--- src/rtl/approx_error_sweeper.sv ---
// Sweeps every input vector of an approximate circuit and accumulates error statistics
// against an exact model. Define ASW_ERR_SUM_EN to add the err_sum accumulator and port.
module approx_error_sweeper #(
    parameter int N_IN     = 4,
    parameter int APPROX_W = 2,
    parameter int EXACT_W  = 3,
    parameter int ET       = 5
) (
    input  logic                                                   clk,
    input  logic                                                   rst,
    input  logic                                                   start,
    output logic [N_IN-1:0]                                        vec,
    input  logic [APPROX_W-1:0]                                    approx_i,
    input  logic [EXACT_W-1:0]                                     exact_i,
    output logic                                                   busy,
    output logic                                                   done,
    output logic [((APPROX_W > EXACT_W) ? APPROX_W : EXACT_W)-1:0] max_err,
    output logic [N_IN-1:0]                                        worst_vec,
    output logic [N_IN:0]                                          err_count,
    output logic                                                   violation
`ifdef ASW_ERR_SUM_EN
    ,
    output logic [((APPROX_W > EXACT_W) ? APPROX_W : EXACT_W)+N_IN-1:0] err_sum
`endif
);

    localparam int W = (APPROX_W > EXACT_W) ? APPROX_W : EXACT_W;
    localparam logic [N_IN-1:0] VEC_LAST = '1;

    typedef enum logic [1:0] {
        IDLE  = 2'd0,
        SWEEP = 2'd1,
        DRAIN = 2'd2,
        DONE  = 2'd3
    } state_t;

    state_t state, state_next;

    // One-deep sample stage: the circuit output for vec is captured alongside vec itself.
    logic                s_valid;
    logic [N_IN-1:0]     s_vec;
    logic [APPROX_W-1:0] s_approx;
    logic [EXACT_W-1:0]  s_exact;

    logic [W-1:0] exact_z, approx_z, err;

    assign exact_z  = W'(s_exact);
    assign approx_z = W'(s_approx);
    assign err      = (exact_z >= approx_z) ? (exact_z - approx_z) : (approx_z - exact_z);

    always_ff @(posedge clk) begin
        if (rst) begin
            state <= IDLE;
        end else begin
            state <= state_next;
        end
    end

    always_comb begin
        state_next = state;
        busy       = 1'b0;
        done       = 1'b0;
        case (state)
            IDLE: begin
                if (start) state_next = SWEEP;
            end
            SWEEP: begin
                busy = 1'b1;
                if (vec == VEC_LAST) state_next = DRAIN;
            end
            DRAIN: begin
                busy       = 1'b1;
                state_next = DONE;
            end
            DONE: begin
                busy       = 1'b1;
                done       = 1'b1;
                state_next = IDLE;
            end
            default: state_next = IDLE;
        endcase
    end

    always_ff @(posedge clk) begin
        if (rst) begin
            vec       <= '0;
            s_valid   <= 1'b0;
            s_vec     <= '0;
            s_approx  <= '0;
            s_exact   <= '0;
            max_err   <= '0;
            worst_vec <= '0;
            err_count <= '0;
`ifdef ASW_ERR_SUM_EN
            err_sum   <= '0;
`endif
        end else begin
            s_valid <= (state == SWEEP);
            if (state == SWEEP) begin
                s_vec    <= vec;
                s_approx <= approx_i;
                s_exact  <= exact_i;
                vec      <= vec + N_IN'(1);
            end
            if (state == IDLE && start) begin
                vec       <= '0;
                max_err   <= '0;
                worst_vec <= '0;
                err_count <= '0;
`ifdef ASW_ERR_SUM_EN
                err_sum   <= '0;
`endif
            end else if (s_valid) begin
                // Strict compare keeps the earliest vector on ties.
                if (err > max_err) begin
                    max_err   <= err;
                    worst_vec <= s_vec;
                end
                if (err != '0) err_count <= err_count + (N_IN+1)'(1);
`ifdef ASW_ERR_SUM_EN
                err_sum <= err_sum + (W+N_IN)'(err);
`endif
            end
        end
    end

    assign violation = (int'(max_err) > ET);

endmodule

--- config.mk ---
export PLATFORM = asap7
export DESIGN_NAME = approx_error_sweeper
export DESIGN_NICKNAME = d
export VERILOG_FILES = /design/src/rtl/approx_error_sweeper.sv
export SDC_FILE = /design/constraint.sdc
export NUM_CORES = 1
export LEC_CHECK = 0
export BUFFER_PORTS_ARGS = -buffer_cell BUFx4_ASAP7_75t_R
export CAP_MARGIN = 30
export CORE_MARGIN = 1
export CORE_UTILIZATION = 60
export CORNER = WC
export CTS_CLUSTER_DIAMETER = 25
export DETAILED_ROUTE_END_ITERATION = 8
export PLACE_DENSITY = 0.86
export SLEW_MARGIN = 20
export SYNTH_ARGS = -nofsm -noshare
export SYNTH_HDL_FRONTEND = slang
export SYNTH_SLANG_ARGS = --single-unit
--- constraint.sdc ---
# times in ps, capacitances in fF
create_clock -name clk -period 1360 [get_ports clk]
set_clock_uncertainty 10 [all_clocks]
set_input_delay 204 -clock clk [delete_from_list [all_inputs] [get_ports clk]]
set_output_delay 204 -clock clk [all_outputs]
set_load 0.5 [all_outputs]
==> Implementation_results.wiki, run 1 <==
{| class="wikitable"
! Metric !! Value
|-
| Max-slew violation count || 0
|-
| Leak || approximately 330 nW
|-
| Number of global-route vias before repair || around 1200
|-
| Placement Rows || 21
|-
| Global-route wire length before repair || between 500 and 600 um
|-
| Leading cell types by count after synthesis || DFFHQNx1_ASAP7_75t_R, INVx1_ASAP7_75t_R, OA211x2_ASAP7_75t_R, BUFx2_ASAP7_75t_R
|-
| Count of hold buffers inserted by post-cts repair || 0
|-
| Length of routed wiring on M2 || about 110 um
|-
| Most numerous cell in the Yosys netlist || DFFHQNx1_ASAP7_75t_R
|-
| Worst hold slack across all endpoints || 92.52 ps
|-
| Maximum buffer depth of the clock tree || 2
|-
| Number of nets in the synthesized netlist || 171
|-
| Initial core utilization || about 64%
|-
| Clk Latency, worst-skew pair || between 70 and 80 ps
|-
| Power density relative to cell area || ~1800 nW/um2
|-
| Amount of wire on M3 after detailed routing || 148 um
|-
| Fill cell instance count of the final layout || between 150 and 200
|-
| Per-instance average area after synthesis || 0.1328 um2
|-
| Count of clock tree sinks || 28
|-
| Main combinational cell family by area after synthesis || compound AO/OA/AOI/OAI gates
|-
| Simple-gate area share of the yosys netlist || 16.61%
|-
| Most used DFF post-synth || DFFHQNx1_ASAP7_75t_R
|-
| Async set-or-reset flop fraction in the synthesized netlist || 0%
|-
| Floorplan die height || around 8.0 um
|-
| CTS tree || done
|-
| Post-cts repair resize count || 0
|-
| Antenna-violating nets left || 0
|-
| Highest Signal Layer || M5
|-
| Clock network power share || a little under a fifth
|-
| Post-detailed-route via-to-cell ratio || between 6 and 7
|-
| Top post-synthesis cells by area || DFFHQNx1_ASAP7_75t_R, OA211x2_ASAP7_75t_R, INVx1_ASAP7_75t_R, AO211x2_ASAP7_75t_R, BUFx6f_ASAP7_75t_R
|-
| H-Tree Level Count || 1
|-
| Result of the run || completed
|-
| Final number of hold-violating endpoints || 0
|-
| Area of the core region || about 34 um2
|-
| Setup crit end kind || flip-flop
|-
| Placement-stage cell area || approximately 23 um2
|-
| Total of max-cap violations || 0
|-
| Total power after layout || approximately 43 uW
|-
| Post-synthesis share of cell area spent on xor and xnor gates || 6.169%
|-
| Reg power frac || approximately 53%
|-
| Final period util || 39.69%
|-
| Minimum clock period after layout || approximately 540 ps
|-
| Cell count after synthesis || around 160
|-
| Remaining global-route overflow || 0
|-
| RSZ-0062 raised after global routing || false
|-
| Area of the mapped netlist || roughly 22 um2
|-
| Number of warnings printed during yosys synthesis || 1
|-
| Psw || between 10 and 15 uW
|-
| Post-synth cell types || 30
|-
| Cell area after layout || around 24 um2
|-
| DRC Markers || 0
|-
| Sw frac || 29.21%
|-
| Clock buffer count from CTS || 3
|-
| Total global routing track utilization || under 10%
|-
| Final weighted congestion of routability-driven global placement || 0.4785
|-
| Postcts setup bufs || 0
|-
| Routed len/inst || around 1.4 um
|-
| Chip width || roughly 8 um
|-
| Detailed Place HPWL || between 200 and 250 um
|-
| Routed vias || between 1000 and 1500
|-
| Share of the synthesized area in the top cell type || between 30% and 40%
|-
| Drt initial violations || 20
|-
| Largest net degree at the start of global routing || 17
|-
| Worst slack after detailed placement || roughly 830 ps
|-
| Register bit count reported by yosys || 28
|-
| Internal Pwr Total || roughly 30 uW
|-
| Library cell with the largest summed area after synthesis || DFFHQNx1_ASAP7_75t_R
|-
| Min-Delay Path Class || flip-flop to flip-flop
|-
| Root buffer cell || BUFx2_ASAP7_75t_R
|-
| Final setup slack of the worst path || approximately 820 ps
|-
| Ports || 27
|-
| VDD IR-drop max || roughly 0.63 mV
|-
| Least-Margin Pin Slew || approximately 160 ps
|-
| Count of buffers inserted at the top-level ports || 26
|-
| Area fraction in compound gates after synthesis || 23.25%
|-
| Comb pwr share || between 20% and 30%
|-
| Die ar. || ~64 um2
|-
| Routed wire length || roughly 300 um
|-
| Share of synthesized area occupied by flip-flops and latches || between 30% and 40%
|-
| Category of the worst setup path launch point || flip-flop
|-
| Fraction of layout cells with a size suffix above 1 || approximately two fifths
|-
| Number of nets in the layout || between 150 and 200
|-
| Classification of the worst setup path || flip-flop to flip-flop
|-
| Remaining max-slew budget at the tightest pin || 49.85%
|-
| Crit path required time || between 1000 and 1500 ps
|-
| Fraction of the mapped netlist area in adder cells || less than 1%
|-
| Total length of routed M4 wires || between 20 and 30 um
|-
| Final setup fails || 0
|-
| Drt first pass iters || 2
|-
| Synthesis-to-finish area growth || 10.57%
|-
| Antenna cell count || 0
|-
| Clock-pin slew on the worst setup and hold paths || 70 ps
|-
| Setup TNS || 0 ps
|-
| Largest driver fanout on the critical path || 7
|-
| Endpoint arrival time on the critical path || 586 ps
|-
| Peak Freq || between 1500 and 2000 MHz
|}
## registers in the layout (all words and copies together) (netlist names)
| name | cells |
|---|---|
| state | 2 |
| s_valid | 1 |
| worst_vec | 4 |
| s_approx | 2 |
| s_vec | 4 |
| vec | 4 |
| exact_z | 3 |
| err_count | 5 |
| max_err | 3 |
## final timing paths
| kind | from | endpoint | slack [ps] | cells past startpoint |
|---|---|---|---|---|
| hold / removal | s_vec[0] | s_vec[0] | 93 | 2 |
| setup reg to reg | s_approx[0] | worst_vec[0] | 820 | 8 |
| setup / recovery | s_approx[0] | worst_vec[0] | 820 | 8 |
| hold reg to reg | s_vec[0] | s_vec[0] | 93 | 2 |
## layout make-up
type | count | area (um2) | area share, %
Inverter | 29 | 1.298 | 5.457
Tap cell | 42 | 1.225 | 5.150
Timing Repair Buffer | 26 | 2.654 | 11.16
Clock buffer | 4 | 0.3353 | 1.410
Multi-Input combinational cell | 86 | 10.10 | 42.49
Sequential cell | 28 | 8.165 | 34.33
## metal layers
layer,vias up,GRT usage (%)
M1,538,-
M2,698,12.98
M3,80,12.09
M4,18,1.965
M5,0,2.125
M6,0,0
M7,-,0
## cell usage in the layout, fill, tap and decap left out, types with 3 or more instances in the layout
cell type	netlist	layout
OAI21x1_ASAP7_75t_R	3	3
DFFHQNx1_ASAP7_75t_R	28	28
XNOR2x2_ASAP7_75t_R	4	4
OA21x2_ASAP7_75t_R	5	5
BUFx2_ASAP7_75t_R	11	3
AND3x1_ASAP7_75t_R	6	6
NOR2x1_ASAP7_75t_R	5	5
BUFx4_ASAP7_75t_R	0	26
AND2x2_ASAP7_75t_R	6	6
AO211x2_ASAP7_75t_R	5	5
AO21x1_ASAP7_75t_R	5	5
AOI21x1_ASAP7_75t_R	3	3
OA211x2_ASAP7_75t_R	13	13
NAND2x1_ASAP7_75t_R	8	8
INVx1_ASAP7_75t_R	27	27
OR3x1_ASAP7_75t_R	8	8
## kinds of logic (layout without fill, tap and decap cells)
kind of cell               after synthesis  in the layout
buffers and inverters                   48             59
xor gates and xnor gates                 8              8
adders and majority gates                1              1
and+or+nand+nor                         39             39
AOI/OAI and AO/OA                       38             38
DFF                                     28             28
## stage by stage
| step | instances | utilization (%) |
|---|---|---|
| 4_1_cts | 215 | 70.61 |
| 3_5_place_dp | 211 | 69.61 |
| 3_3_place_gp | 211 | 69.61 |
| 5_1_grt | 215 | 70.61 |
| 6_report | 215 | 70.61 |
| 2_1_floorplan | 162 | - |
## worst max-delay path: stages, from the launching register on
cell and delay (ps):
DFFHQNx1_ASAP7_75t_R 122, INVx1_ASAP7_75t_R 35, NAND2x1_ASAP7_75t_R 32, FAx1_ASAP7_75t_R 50
OR2x2_ASAP7_75t_R 57, AO221x1_ASAP7_75t_R 48, AO21x1_ASAP7_75t_R 59, AOI21x1_ASAP7_75t_R 53
OA211x2_ASAP7_75t_R 53
## power groups by stage
stage / Sequential, mW / Combinational (mW) / Clock, mW
final: 0.0230 / 0.0119 / 0.00828
after CTS: 0.0230 / 0.0119 / 0.00840
after floorplan: 0.0233 / 0.0128 / 0
after global placement: 0.0238 / 0.0117 / 0
after detailed placement: 0.0238 / 0.0119 / 0
after global routing: 0.0231 / 0.0125 / 0.00887
Power figures use the tool's default switching activity.
==> inputs of run 2 (changes only) <==
--- a/config.mk
+++ b/config.mk
@@ -8,11 +8,11 @@
 export BUFFER_PORTS_ARGS = -buffer_cell BUFx4_ASAP7_75t_R
 export CAP_MARGIN = 30
 export CORE_MARGIN = 1
-export CORE_UTILIZATION = 60
+export CORE_UTILIZATION = 56
 export CORNER = WC
 export CTS_CLUSTER_DIAMETER = 25
 export DETAILED_ROUTE_END_ITERATION = 8
-export PLACE_DENSITY = 0.86
+export PLACE_DENSITY = 0.81
 export SLEW_MARGIN = 20
 export SYNTH_ARGS = -nofsm -noshare
 export SYNTH_HDL_FRONTEND = slang
==> constraint.sdc (replaced) <==
# times in ps, capacitances in fF
create_clock -name clk -period 525 [get_ports clk]
set_clock_uncertainty 10 [all_clocks]
set_input_delay 78.75 -clock clk [delete_from_list [all_inputs] [get_ports clk]]
set_output_delay 78.75 -clock clk [all_outputs]
set_load 0.5 [all_outputs]
==> run 2 against run 1 <==
Via count increased by 1.6%. Setup slack got worse by 790 ps. Fmax increased by 9.4%. Core utilization decreased by 4.2 points. Clock-buffer cell count unchanged. Critical path depth increased by 1. First-iteration DRC count increased by 30%. Sequential share of layout area decreased by 0.72 points. Non-clock buffer count increased by 6. Highest routed layer unchanged. Clock power increased to 2.6 times the previous value. Total power increased to 2.6 times the previous value. Critical endpoint is now max_err[1].
==> Implementation_results.wiki, run 2 (synthesis gave the netlist of run 1 again) <==
{| class="wikitable"
! Metric !! Value
|-
| Result of the run || completed
|-
| Die ar. || 67.17 um2 (+5.3%)
|-
| Setup crit end kind || flip-flop
|-
| Detailed Place HPWL || 253.7 um (+3.7%)
|-
| Min-Delay Path Class || primary input to flip-flop
|-
| Sum of buffers and inverters on the critical path || 2 (+1)
|-
| DRC Markers || 0 (unchanged)
|-
| H-Tree Level Count || 1 (unchanged)
|-
| Count of buffers inserted at the top-level ports || 26 (unchanged)
|-
| Category of the worst setup path launch point || flip-flop
|-
| Ordered list of cells on the worst path || INVx1 -> NAND2x1 -> FAx1 -> OR2x2 -> AO221x1 -> AO21x1 -> AOI21x1 -> BUFx3 -> OAI21x1
|-
| Slowest stage cell, crit path || DFFHQNx1_ASAP7_75t_R
|-
| Comb pwr share || 29.0% (+1.5 points)
|-
| Total of max-cap violations || 0 (unchanged)
|-
| VDD IR-drop max || 1.715 mV (+170%)
|-
| Cell class contributing the biggest share of worst-path delay || compound AO/OA/AOI/OAI gates
|-
| Clock buffer count from CTS || 3 (unchanged)
|-
| Depth of the worst register-to-register path || 9 (+1)
|-
| Initial core utilization || 58.81% (-5.0 points)
|-
| Floorplan die height || 8.196 um (+2.6%)
|-
| Largest Register || err_count
|-
| Ports || 27 (unchanged)
|-
| Reg2Reg Setup Slack || 31 ps (-789 ps)
|-
| Number of global-route vias before repair || 1283 (+3.6%)
|-
| Remaining global-route overflow || 0 (unchanged)
|-
| Reg power frac || 51.8% (-1.5 points)
|-
| Startpoint of the lowest-slack hold path || rst
|-
| Peak Freq || 2026 MHz (+9.4%)
|-
| Drt initial violations || 26 (+30%)
|-
| Remaining max-slew budget at the tightest pin || 48.92% (-0.92 points)
|-
| Footprint of the multi-input gates || 10.10 um2 (unchanged)
|-
| Max-slew violation count || 0 (unchanged)
|-
| Final weighted congestion of routability-driven global placement || 0.5055 (+5.6%)
|-
| Placement Rows || 22 (+4.8%)
|-
| Total length of routed M4 wires || 26 um (unchanged)
|-
| Antenna cell count || 0 (unchanged)
|-
| Crit path required time || 578 ps (-828 ps)
|-
| Classification of the worst setup path || flip-flop to flip-flop
|-
| Largest net degree at the start of global routing || 17 (unchanged)
|-
| Top library cells by usage in the layout, fill and taps aside || DFFHQNx1_ASAP7_75t_R, INVx1_ASAP7_75t_R, BUFx4_ASAP7_75t_R, OA211x2_ASAP7_75t_R
|-
| Number of nets in the layout || 189 (+3.3%)
|-
| Largest driver fanout on the critical path || 7 (unchanged)
|-
| Total global routing track utilization || 5.918% (-0.060 points)
|-
| Clk Latency, worst-skew pair || 77 ps (about the same)
|-
| Routed wire length || 309 um (+3.0%)
|-
| Synthesis-to-finish area growth || 12.95%
|-
| Amount of wire on M3 after detailed routing || 143 um (-3.4%)
|-
| Sw frac || 29.46% (+0.25 points)
|-
| Maximum buffer depth of the clock tree || 2 (unchanged)
|-
| Max reg flops || 5 (unchanged)
|-
| Hold Path End || s_vec[0]
|-
| RSZ-0062 raised after global routing || false
|-
| Most frequent standard cell in the layout excluding fill and tap cells || DFFHQNx1_ASAP7_75t_R
|-
| Power density relative to cell area || 4652 nW/um2 (+160%)
|-
| Final number of hold-violating endpoints || 0 (unchanged)
|-
| Leak || 337.3 nW (+2.6%)
|-
| Worst stage delay on the critical path || 95 ps (-27 ps)
|-
| Clock-pin slew on the worst setup and hold paths || 72 ps (+2 ps)
|-
| Length of routed wiring on M2 || 131 um (+15%)
|-
| Count of hold buffers inserted by post-cts repair || 0 (unchanged)
|-
| Fraction of layout cells with a size suffix above 1 || 43.02% (+2.0 points)
|-
| Routed len/inst || 1.386 um (-0.70%)
|-
| Chip width || 8.196 um (+2.6%)
|-
| Internal Pwr Total || 79.37 uW (+160%)
|-
| Fill cell instance count of the final layout || 195 (+20%)
|-
| Psw || 33.29 uW (+160%)
|-
| Post-detailed-route via-to-cell ratio || 6.076 (-2.1%)
|-
| Count of clock tree sinks || 28 (unchanged)
|-
| Hold Path Depth || 2 (unchanged)
|-
| Final period util || 94.03% (+54 points)
|-
| Worst hold slack across all endpoints || 6.227 ps (-86.29 ps)
|-
| Setup TNS || 0 ps (unchanged)
|-
| Antenna-violating nets left || 0 (unchanged)
|-
| Endpoint arrival time on the critical path || 547 ps (-39 ps)
|-
| Root buffer cell || BUFx2_ASAP7_75t_R
|-
| Drt first pass iters || 4 (+2)
|-
| Reg-to-reg critical path startpoint || s_approx[0]
|-
| Least-Margin Pin Slew || 163.4 ps (+2.953 ps)
|-
| Clock network power share || 19.2% (about the same)
|-
| CTS tree || done
|-
| Routed vias || 1355 (+1.6%)
|-
| Final setup fails || 0 (unchanged)
|-
| Minimum clock period after layout || 493.6 ps (-46.16 ps)
|-
| Area of the core region || 36.57 um2 (+8.6%)
|-
| FF-to-FF End || max_err[1]
|-
| Global-route wire length before repair || 528 um (+1.1%)
|-
| Reg area || 8.165 um2 (unchanged)
|}
-- run 2: worst max-delay path by stage --
stage	start	to	slack [ps]	cells after the start
2_1_floorplan	s_approx[0]	max_err[0]	7	10
3_3_place_gp	exact_z[1]	worst_vec[3]	42	7
3_5_place_dp	exact_z[1]	worst_vec[3]	22	7
4_1_cts	exact_z[1]	worst_vec[3]	8	7
5_1_grt	exact_z[1]	worst_vec[3]	2	7
6_report	s_approx[0]	max_err[1]	31	9
-- run 2: area by class of cell --
cell class | count | area share, %
well taps | 44 | 5.282
inverters | 29 | 5.342
multi-input cells | 86 | 41.60
repair buffers | 32 | 12.79
flip-flops and latches | 28 | 33.61
clock buffers | 4 | 1.381
-- run 2: stage by stage --
| stage | instance area (um2) | cells | setup slack, ps | power [mW] | utilization (%) |
|---|---|---|---|---|---|
| 6_report | 24.29 | 223 | 31.36 | 0.1130 | 66.43 |
| 5_1_grt | 24.29 | 223 | 2.137 | 0.1164 | 66.43 |
| 4_1_cts | 24.06 | 220 | 7.804 | 0.1125 | 65.79 |
| 3_5_place_dp | 23.72 | 216 | 22.02 | 0.09269 | 64.87 |
| 3_3_place_gp | 23.72 | 216 | 41.51 | 0.09202 | 64.87 |
| 2_1_floorplan | 21.51 | 162 | 6.957 | 0.09300 | - |
-- run 2: metal layers --
layer	part of all wire [%]	track usage [%]	vias to the layer above
M1	-	-	551
M2	42	14.26	722
M3	46	11.11	68
M4	8.4	2.273	14
M5	2.3	1.353	0
M6	0	0	0
M7	0	0	-
-- run 2: power by group through the flow --
stage	logic, mW	clock network (mW)	registers (mW)
6_report	0.0327	0.0217	0.0585
5_1_grt	0.0344	0.0231	0.0589
4_1_cts	0.0320	0.0219	0.0587
3_5_place_dp	0.0319	0	0.0608
3_3_place_gp	0.0314	0	0.0607
2_1_floorplan	0.0328	0	0.0602
-- run 2: timing repair --
item | in CTS | in global routing
setup buffers | 0 | 3
resized for setup | 0 | 0
endpoints found under the setup margin | 0 | 5
==> inputs of run 3 (changes only) <==
--- a/config.mk
+++ b/config.mk
@@ -13,6 +13,7 @@
 export CTS_CLUSTER_DIAMETER = 25
 export DETAILED_ROUTE_END_ITERATION = 8
 export PLACE_DENSITY = 0.81
+export REMOVE_ABC_BUFFERS = 1
 export SLEW_MARGIN = 20
 export SYNTH_ARGS = -nofsm -noshare
 export SYNTH_HDL_FRONTEND = slang
==> run 3 against run 2 <==
Final cell count is the same. Routed wire length shrank 0.65%. Highest routed layer unchanged. Largest power group unchanged. Total power shrank 1.5%.
==> Implementation_results.wiki, run 3 (synthesis gave the netlist of run 1 again) <==
{| class="wikitable"
! Metric !! Value
|-
| Placement Rows || 22 (unchanged)
|-
| Length of routed wiring on M2 || 120 um (-8.4%)
|-
| Count of hold buffers inserted by post-cts repair || 0 (unchanged)
|-
| Routed vias || 1303 (-3.8%)
|-
| Hold Path End || s_vec[0]
|-
| CTS tree || done
|-
| Antenna cell count || 0 (unchanged)
|-
| Initial core utilization || 58.81% (unchanged)
|-
| Final number of hold-violating endpoints || 0 (unchanged)
|-
| Remaining global-route overflow || 0 (unchanged)
|-
| Number of global-route vias before repair || 1248 (-2.7%)
|-
| Highest Signal Layer || M5
|-
| Maximum buffer depth of the clock tree || 2 (unchanged)
|-
| Clk Latency, worst-skew pair || 80 ps (+3 ps)
|-
| DRC Markers || 0 (unchanged)
|-
| Count of buffers inserted at the top-level ports || 26 (unchanged)
|-
| Utilization after layout || 66.27% (-0.16 points)
|-
| Final period util || 93.34% (-0.69 points)
|-
| Final setup fails || 0 (unchanged)
|-
| FF-to-FF End || worst_vec[2]
|-
| Setup TNS || 0 ps (unchanged)
|-
| Endpoint arrival time on the critical path || 541 ps (-6 ps)
|-
| Category of the worst setup path launch point || flip-flop
|-
| Fill cell instance count of the final layout || 208 (+6.7%)
|-
| RSZ-0062 raised after global routing || false
|-
| Antenna-violating nets left || 0 (unchanged)
|-
| Sum of buffers and inverters on the critical path || 1 (-1)
|-
| Die ar. || 67.17 um2 (unchanged)
|-
| Area of the core region || 36.57 um2 (unchanged)
|-
| Postcts setup bufs || 0 (unchanged)
|-
| H-Tree Level Count || 1 (unchanged)
|-
| Peak Freq || 2041 MHz (+0.74%)
|-
| Power density relative to cell area || 4593 nW/um2 (-1.3%)
|-
| Min-Delay Path Class || primary input to flip-flop
|-
| Amount of wire on M3 after detailed routing || 151 um (+5.6%)
|-
| Detailed Place HPWL || 258.7 um (+2.0%)
|-
| Cell class contributing the biggest share of worst-path delay || compound AO/OA/AOI/OAI gates
|-
| Routed wire length || 307 um (-0.65%)
|-
| Final weighted congestion of routability-driven global placement || 0.4777 (-5.5%)
|-
| Slowest stage cell, crit path || DFFHQNx1_ASAP7_75t_R
|-
| Worst stage delay on the critical path || 94 ps (about the same)
|-
| Minimum clock period after layout || 490.0 ps (-3.628 ps)
|-
| Leak || 334.5 nW (-0.83%)
|-
| Setup crit end kind || flip-flop
|-
| Max reg flops || 5 (unchanged)
|-
| Synthesis-to-finish area growth || 12.68%
|-
| Fraction of layout cells with a size suffix above 1 || 43.02% (unchanged)
|-
| Total length of routed M4 wires || 26 um (unchanged)
|-
| Post-detailed-route via-to-cell ratio || 5.843 (-3.8%)
|-
| Largest net degree at the start of global routing || 17 (unchanged)
|-
| Reg-to-reg critical path startpoint || s_approx[0]
|-
| Drt initial violations || 36 (+38%)
|-
| Least-Margin Pin Slew || 118.3 ps (-45.19 ps)
|-
| Total global routing track utilization || 6.045% (+0.13 points)
|-
| Routed len/inst || 1.377 um (-0.65%)
|-
| Count of clock tree sinks || 28 (unchanged)
|-
| Total power after layout || 111.3 uW (-1.5%)
|-
| Crit path required time || 576 ps (-3 ps)
|-
| Chip width || 8.196 um (unchanged)
|-
| Result of the run || completed
|-
| Clock-pin slew on the worst setup and hold paths || 77 ps (+5 ps)
|-
| Top library cells by usage in the layout, fill and taps aside || DFFHQNx1_ASAP7_75t_R, INVx1_ASAP7_75t_R, BUFx4_ASAP7_75t_R, OA211x2_ASAP7_75t_R, BUFx2_ASAP7_75t_R
|-
| Classification of the worst setup path || flip-flop to flip-flop
|-
| Global-route wire length before repair || 530 um (+0.38%)
|-
| VDD IR-drop max || 1.807 mV (+5.4%)
|-
| Root buffer cell || BUFx2_ASAP7_75t_R
|-
| Worst hold slack across all endpoints || 25.83 ps (+19.60 ps)
|-
| Post-cts repair resize count || 0 (unchanged)
|-
| Reg2Reg Setup Slack || 35 ps (+4 ps)
|-
| Startpoint of the lowest-slack hold path || rst
|-
| Number of nets in the layout || 189 (unchanged)
|-
| Ordered list of cells on the worst path || INVx1 -> NAND2x1 -> FAx1 -> OR2x2 -> AO221x1 -> AO21x1 -> AOI21x1 -> OA211x2
|-
| Total of max-cap violations || 0 (unchanged)
|-
| Floorplan die height || 8.196 um (unchanged)
|-
| Max-slew violation count || 0 (unchanged)
|-
| Drt first pass iters || 4 (unchanged)
|-
| Depth of the worst register-to-register path || 8 (-1)
|-
| Largest driver fanout on the critical path || 7 (unchanged)
|-
| Largest Register || err_count
|-
| Ports || 27 (unchanged)
|-
| Clock buffer count from CTS || 3 (unchanged)
|-
| Remaining max-slew budget at the tightest pin || 63.05% (+14 points)
|-
| Hold Path Depth || 3 (+1)
|-
| Most frequent standard cell in the layout excluding fill and tap cells || DFFHQNx1_ASAP7_75t_R
|}
-- run 3: cell count changes in the layout (fill, tap and decap cells not counted), sizes merged --
cell / previous run / this run
BUF: 36 / 35
INV: 29 / 30
-- run 3: worst reg2reg max path, stage by stage (launching register included) --
cell and delay, ps:
DFFHQNx1_ASAP7_75t_R 94, INVx1_ASAP7_75t_R 23, NAND2x1_ASAP7_75t_R 28, FAx1_ASAP7_75t_R 47
OR2x2_ASAP7_75t_R 55, AO221x1_ASAP7_75t_R 48, AO21x1_ASAP7_75t_R 59, AOI21x1_ASAP7_75t_R 56
OA211x2_ASAP7_75t_R 54
-- run 3: worst max path at each step --
stage	start	endpoint	slack, ps	depth (start not counted)
floorplan	s_approx[0]	max_err[0]	24	8
global placement	s_approx[0]	worst_vec[2]	56	8
detailed placement	s_approx[0]	worst_vec[2]	43	8
CTS	s_approx[0]	worst_vec[2]	31	8
global route	s_approx[0]	worst_vec[2]	15	8
finish	s_approx[0]	worst_vec[2]	35	8
-- run 3: routing by layer --
| metal | global-route usage (%) | vias to the layer above |
|---|---|---|
| M6 | 0 | 0 |
| M1 | - | 552 |
| M3 | 12.68 | 56 |
| M5 | 2.191 | 0 |
| M2 | 12.27 | 683 |
| M7 | 0 | - |
| M4 | 2.334 | 12 |
-- run 3: final cells by class --
cell class | instances | area [um2] | area share, %
Clock buffer | 3 | 0.2187 | 0.9025
Sequential cell | 28 | 8.165 | 33.69
Multi-Input combinational cell | 86 | 10.10 | 41.70
Clock inverter | 1 | 0.07290 | 0.3008
Inverter | 29 | 1.298 | 5.355
Timing Repair Buffer | 32 | 3.091 | 12.76
Tap cell | 44 | 1.283 | 5.295
-- run 3: where the power goes --
group	switching [mW]	internal (mW)	total, mW
combinational	0.0157	0.0166	0.0325
clock	0.0149	0.00538	0.0203
sequential	0.00316	0.0552	0.0585
total	0.0337	0.0772	0.111
-- run 3: stage by stage --
stage               setup WS (ps)  instance area [um2]  std cells
floorplan                   24.02                19.57        143
global placement            56.10                23.87        218
detailed placement          42.72                23.87        218
CTS                         31.07                24.16        222
global route                15.02                24.23        223
finish                      34.99                24.23        223
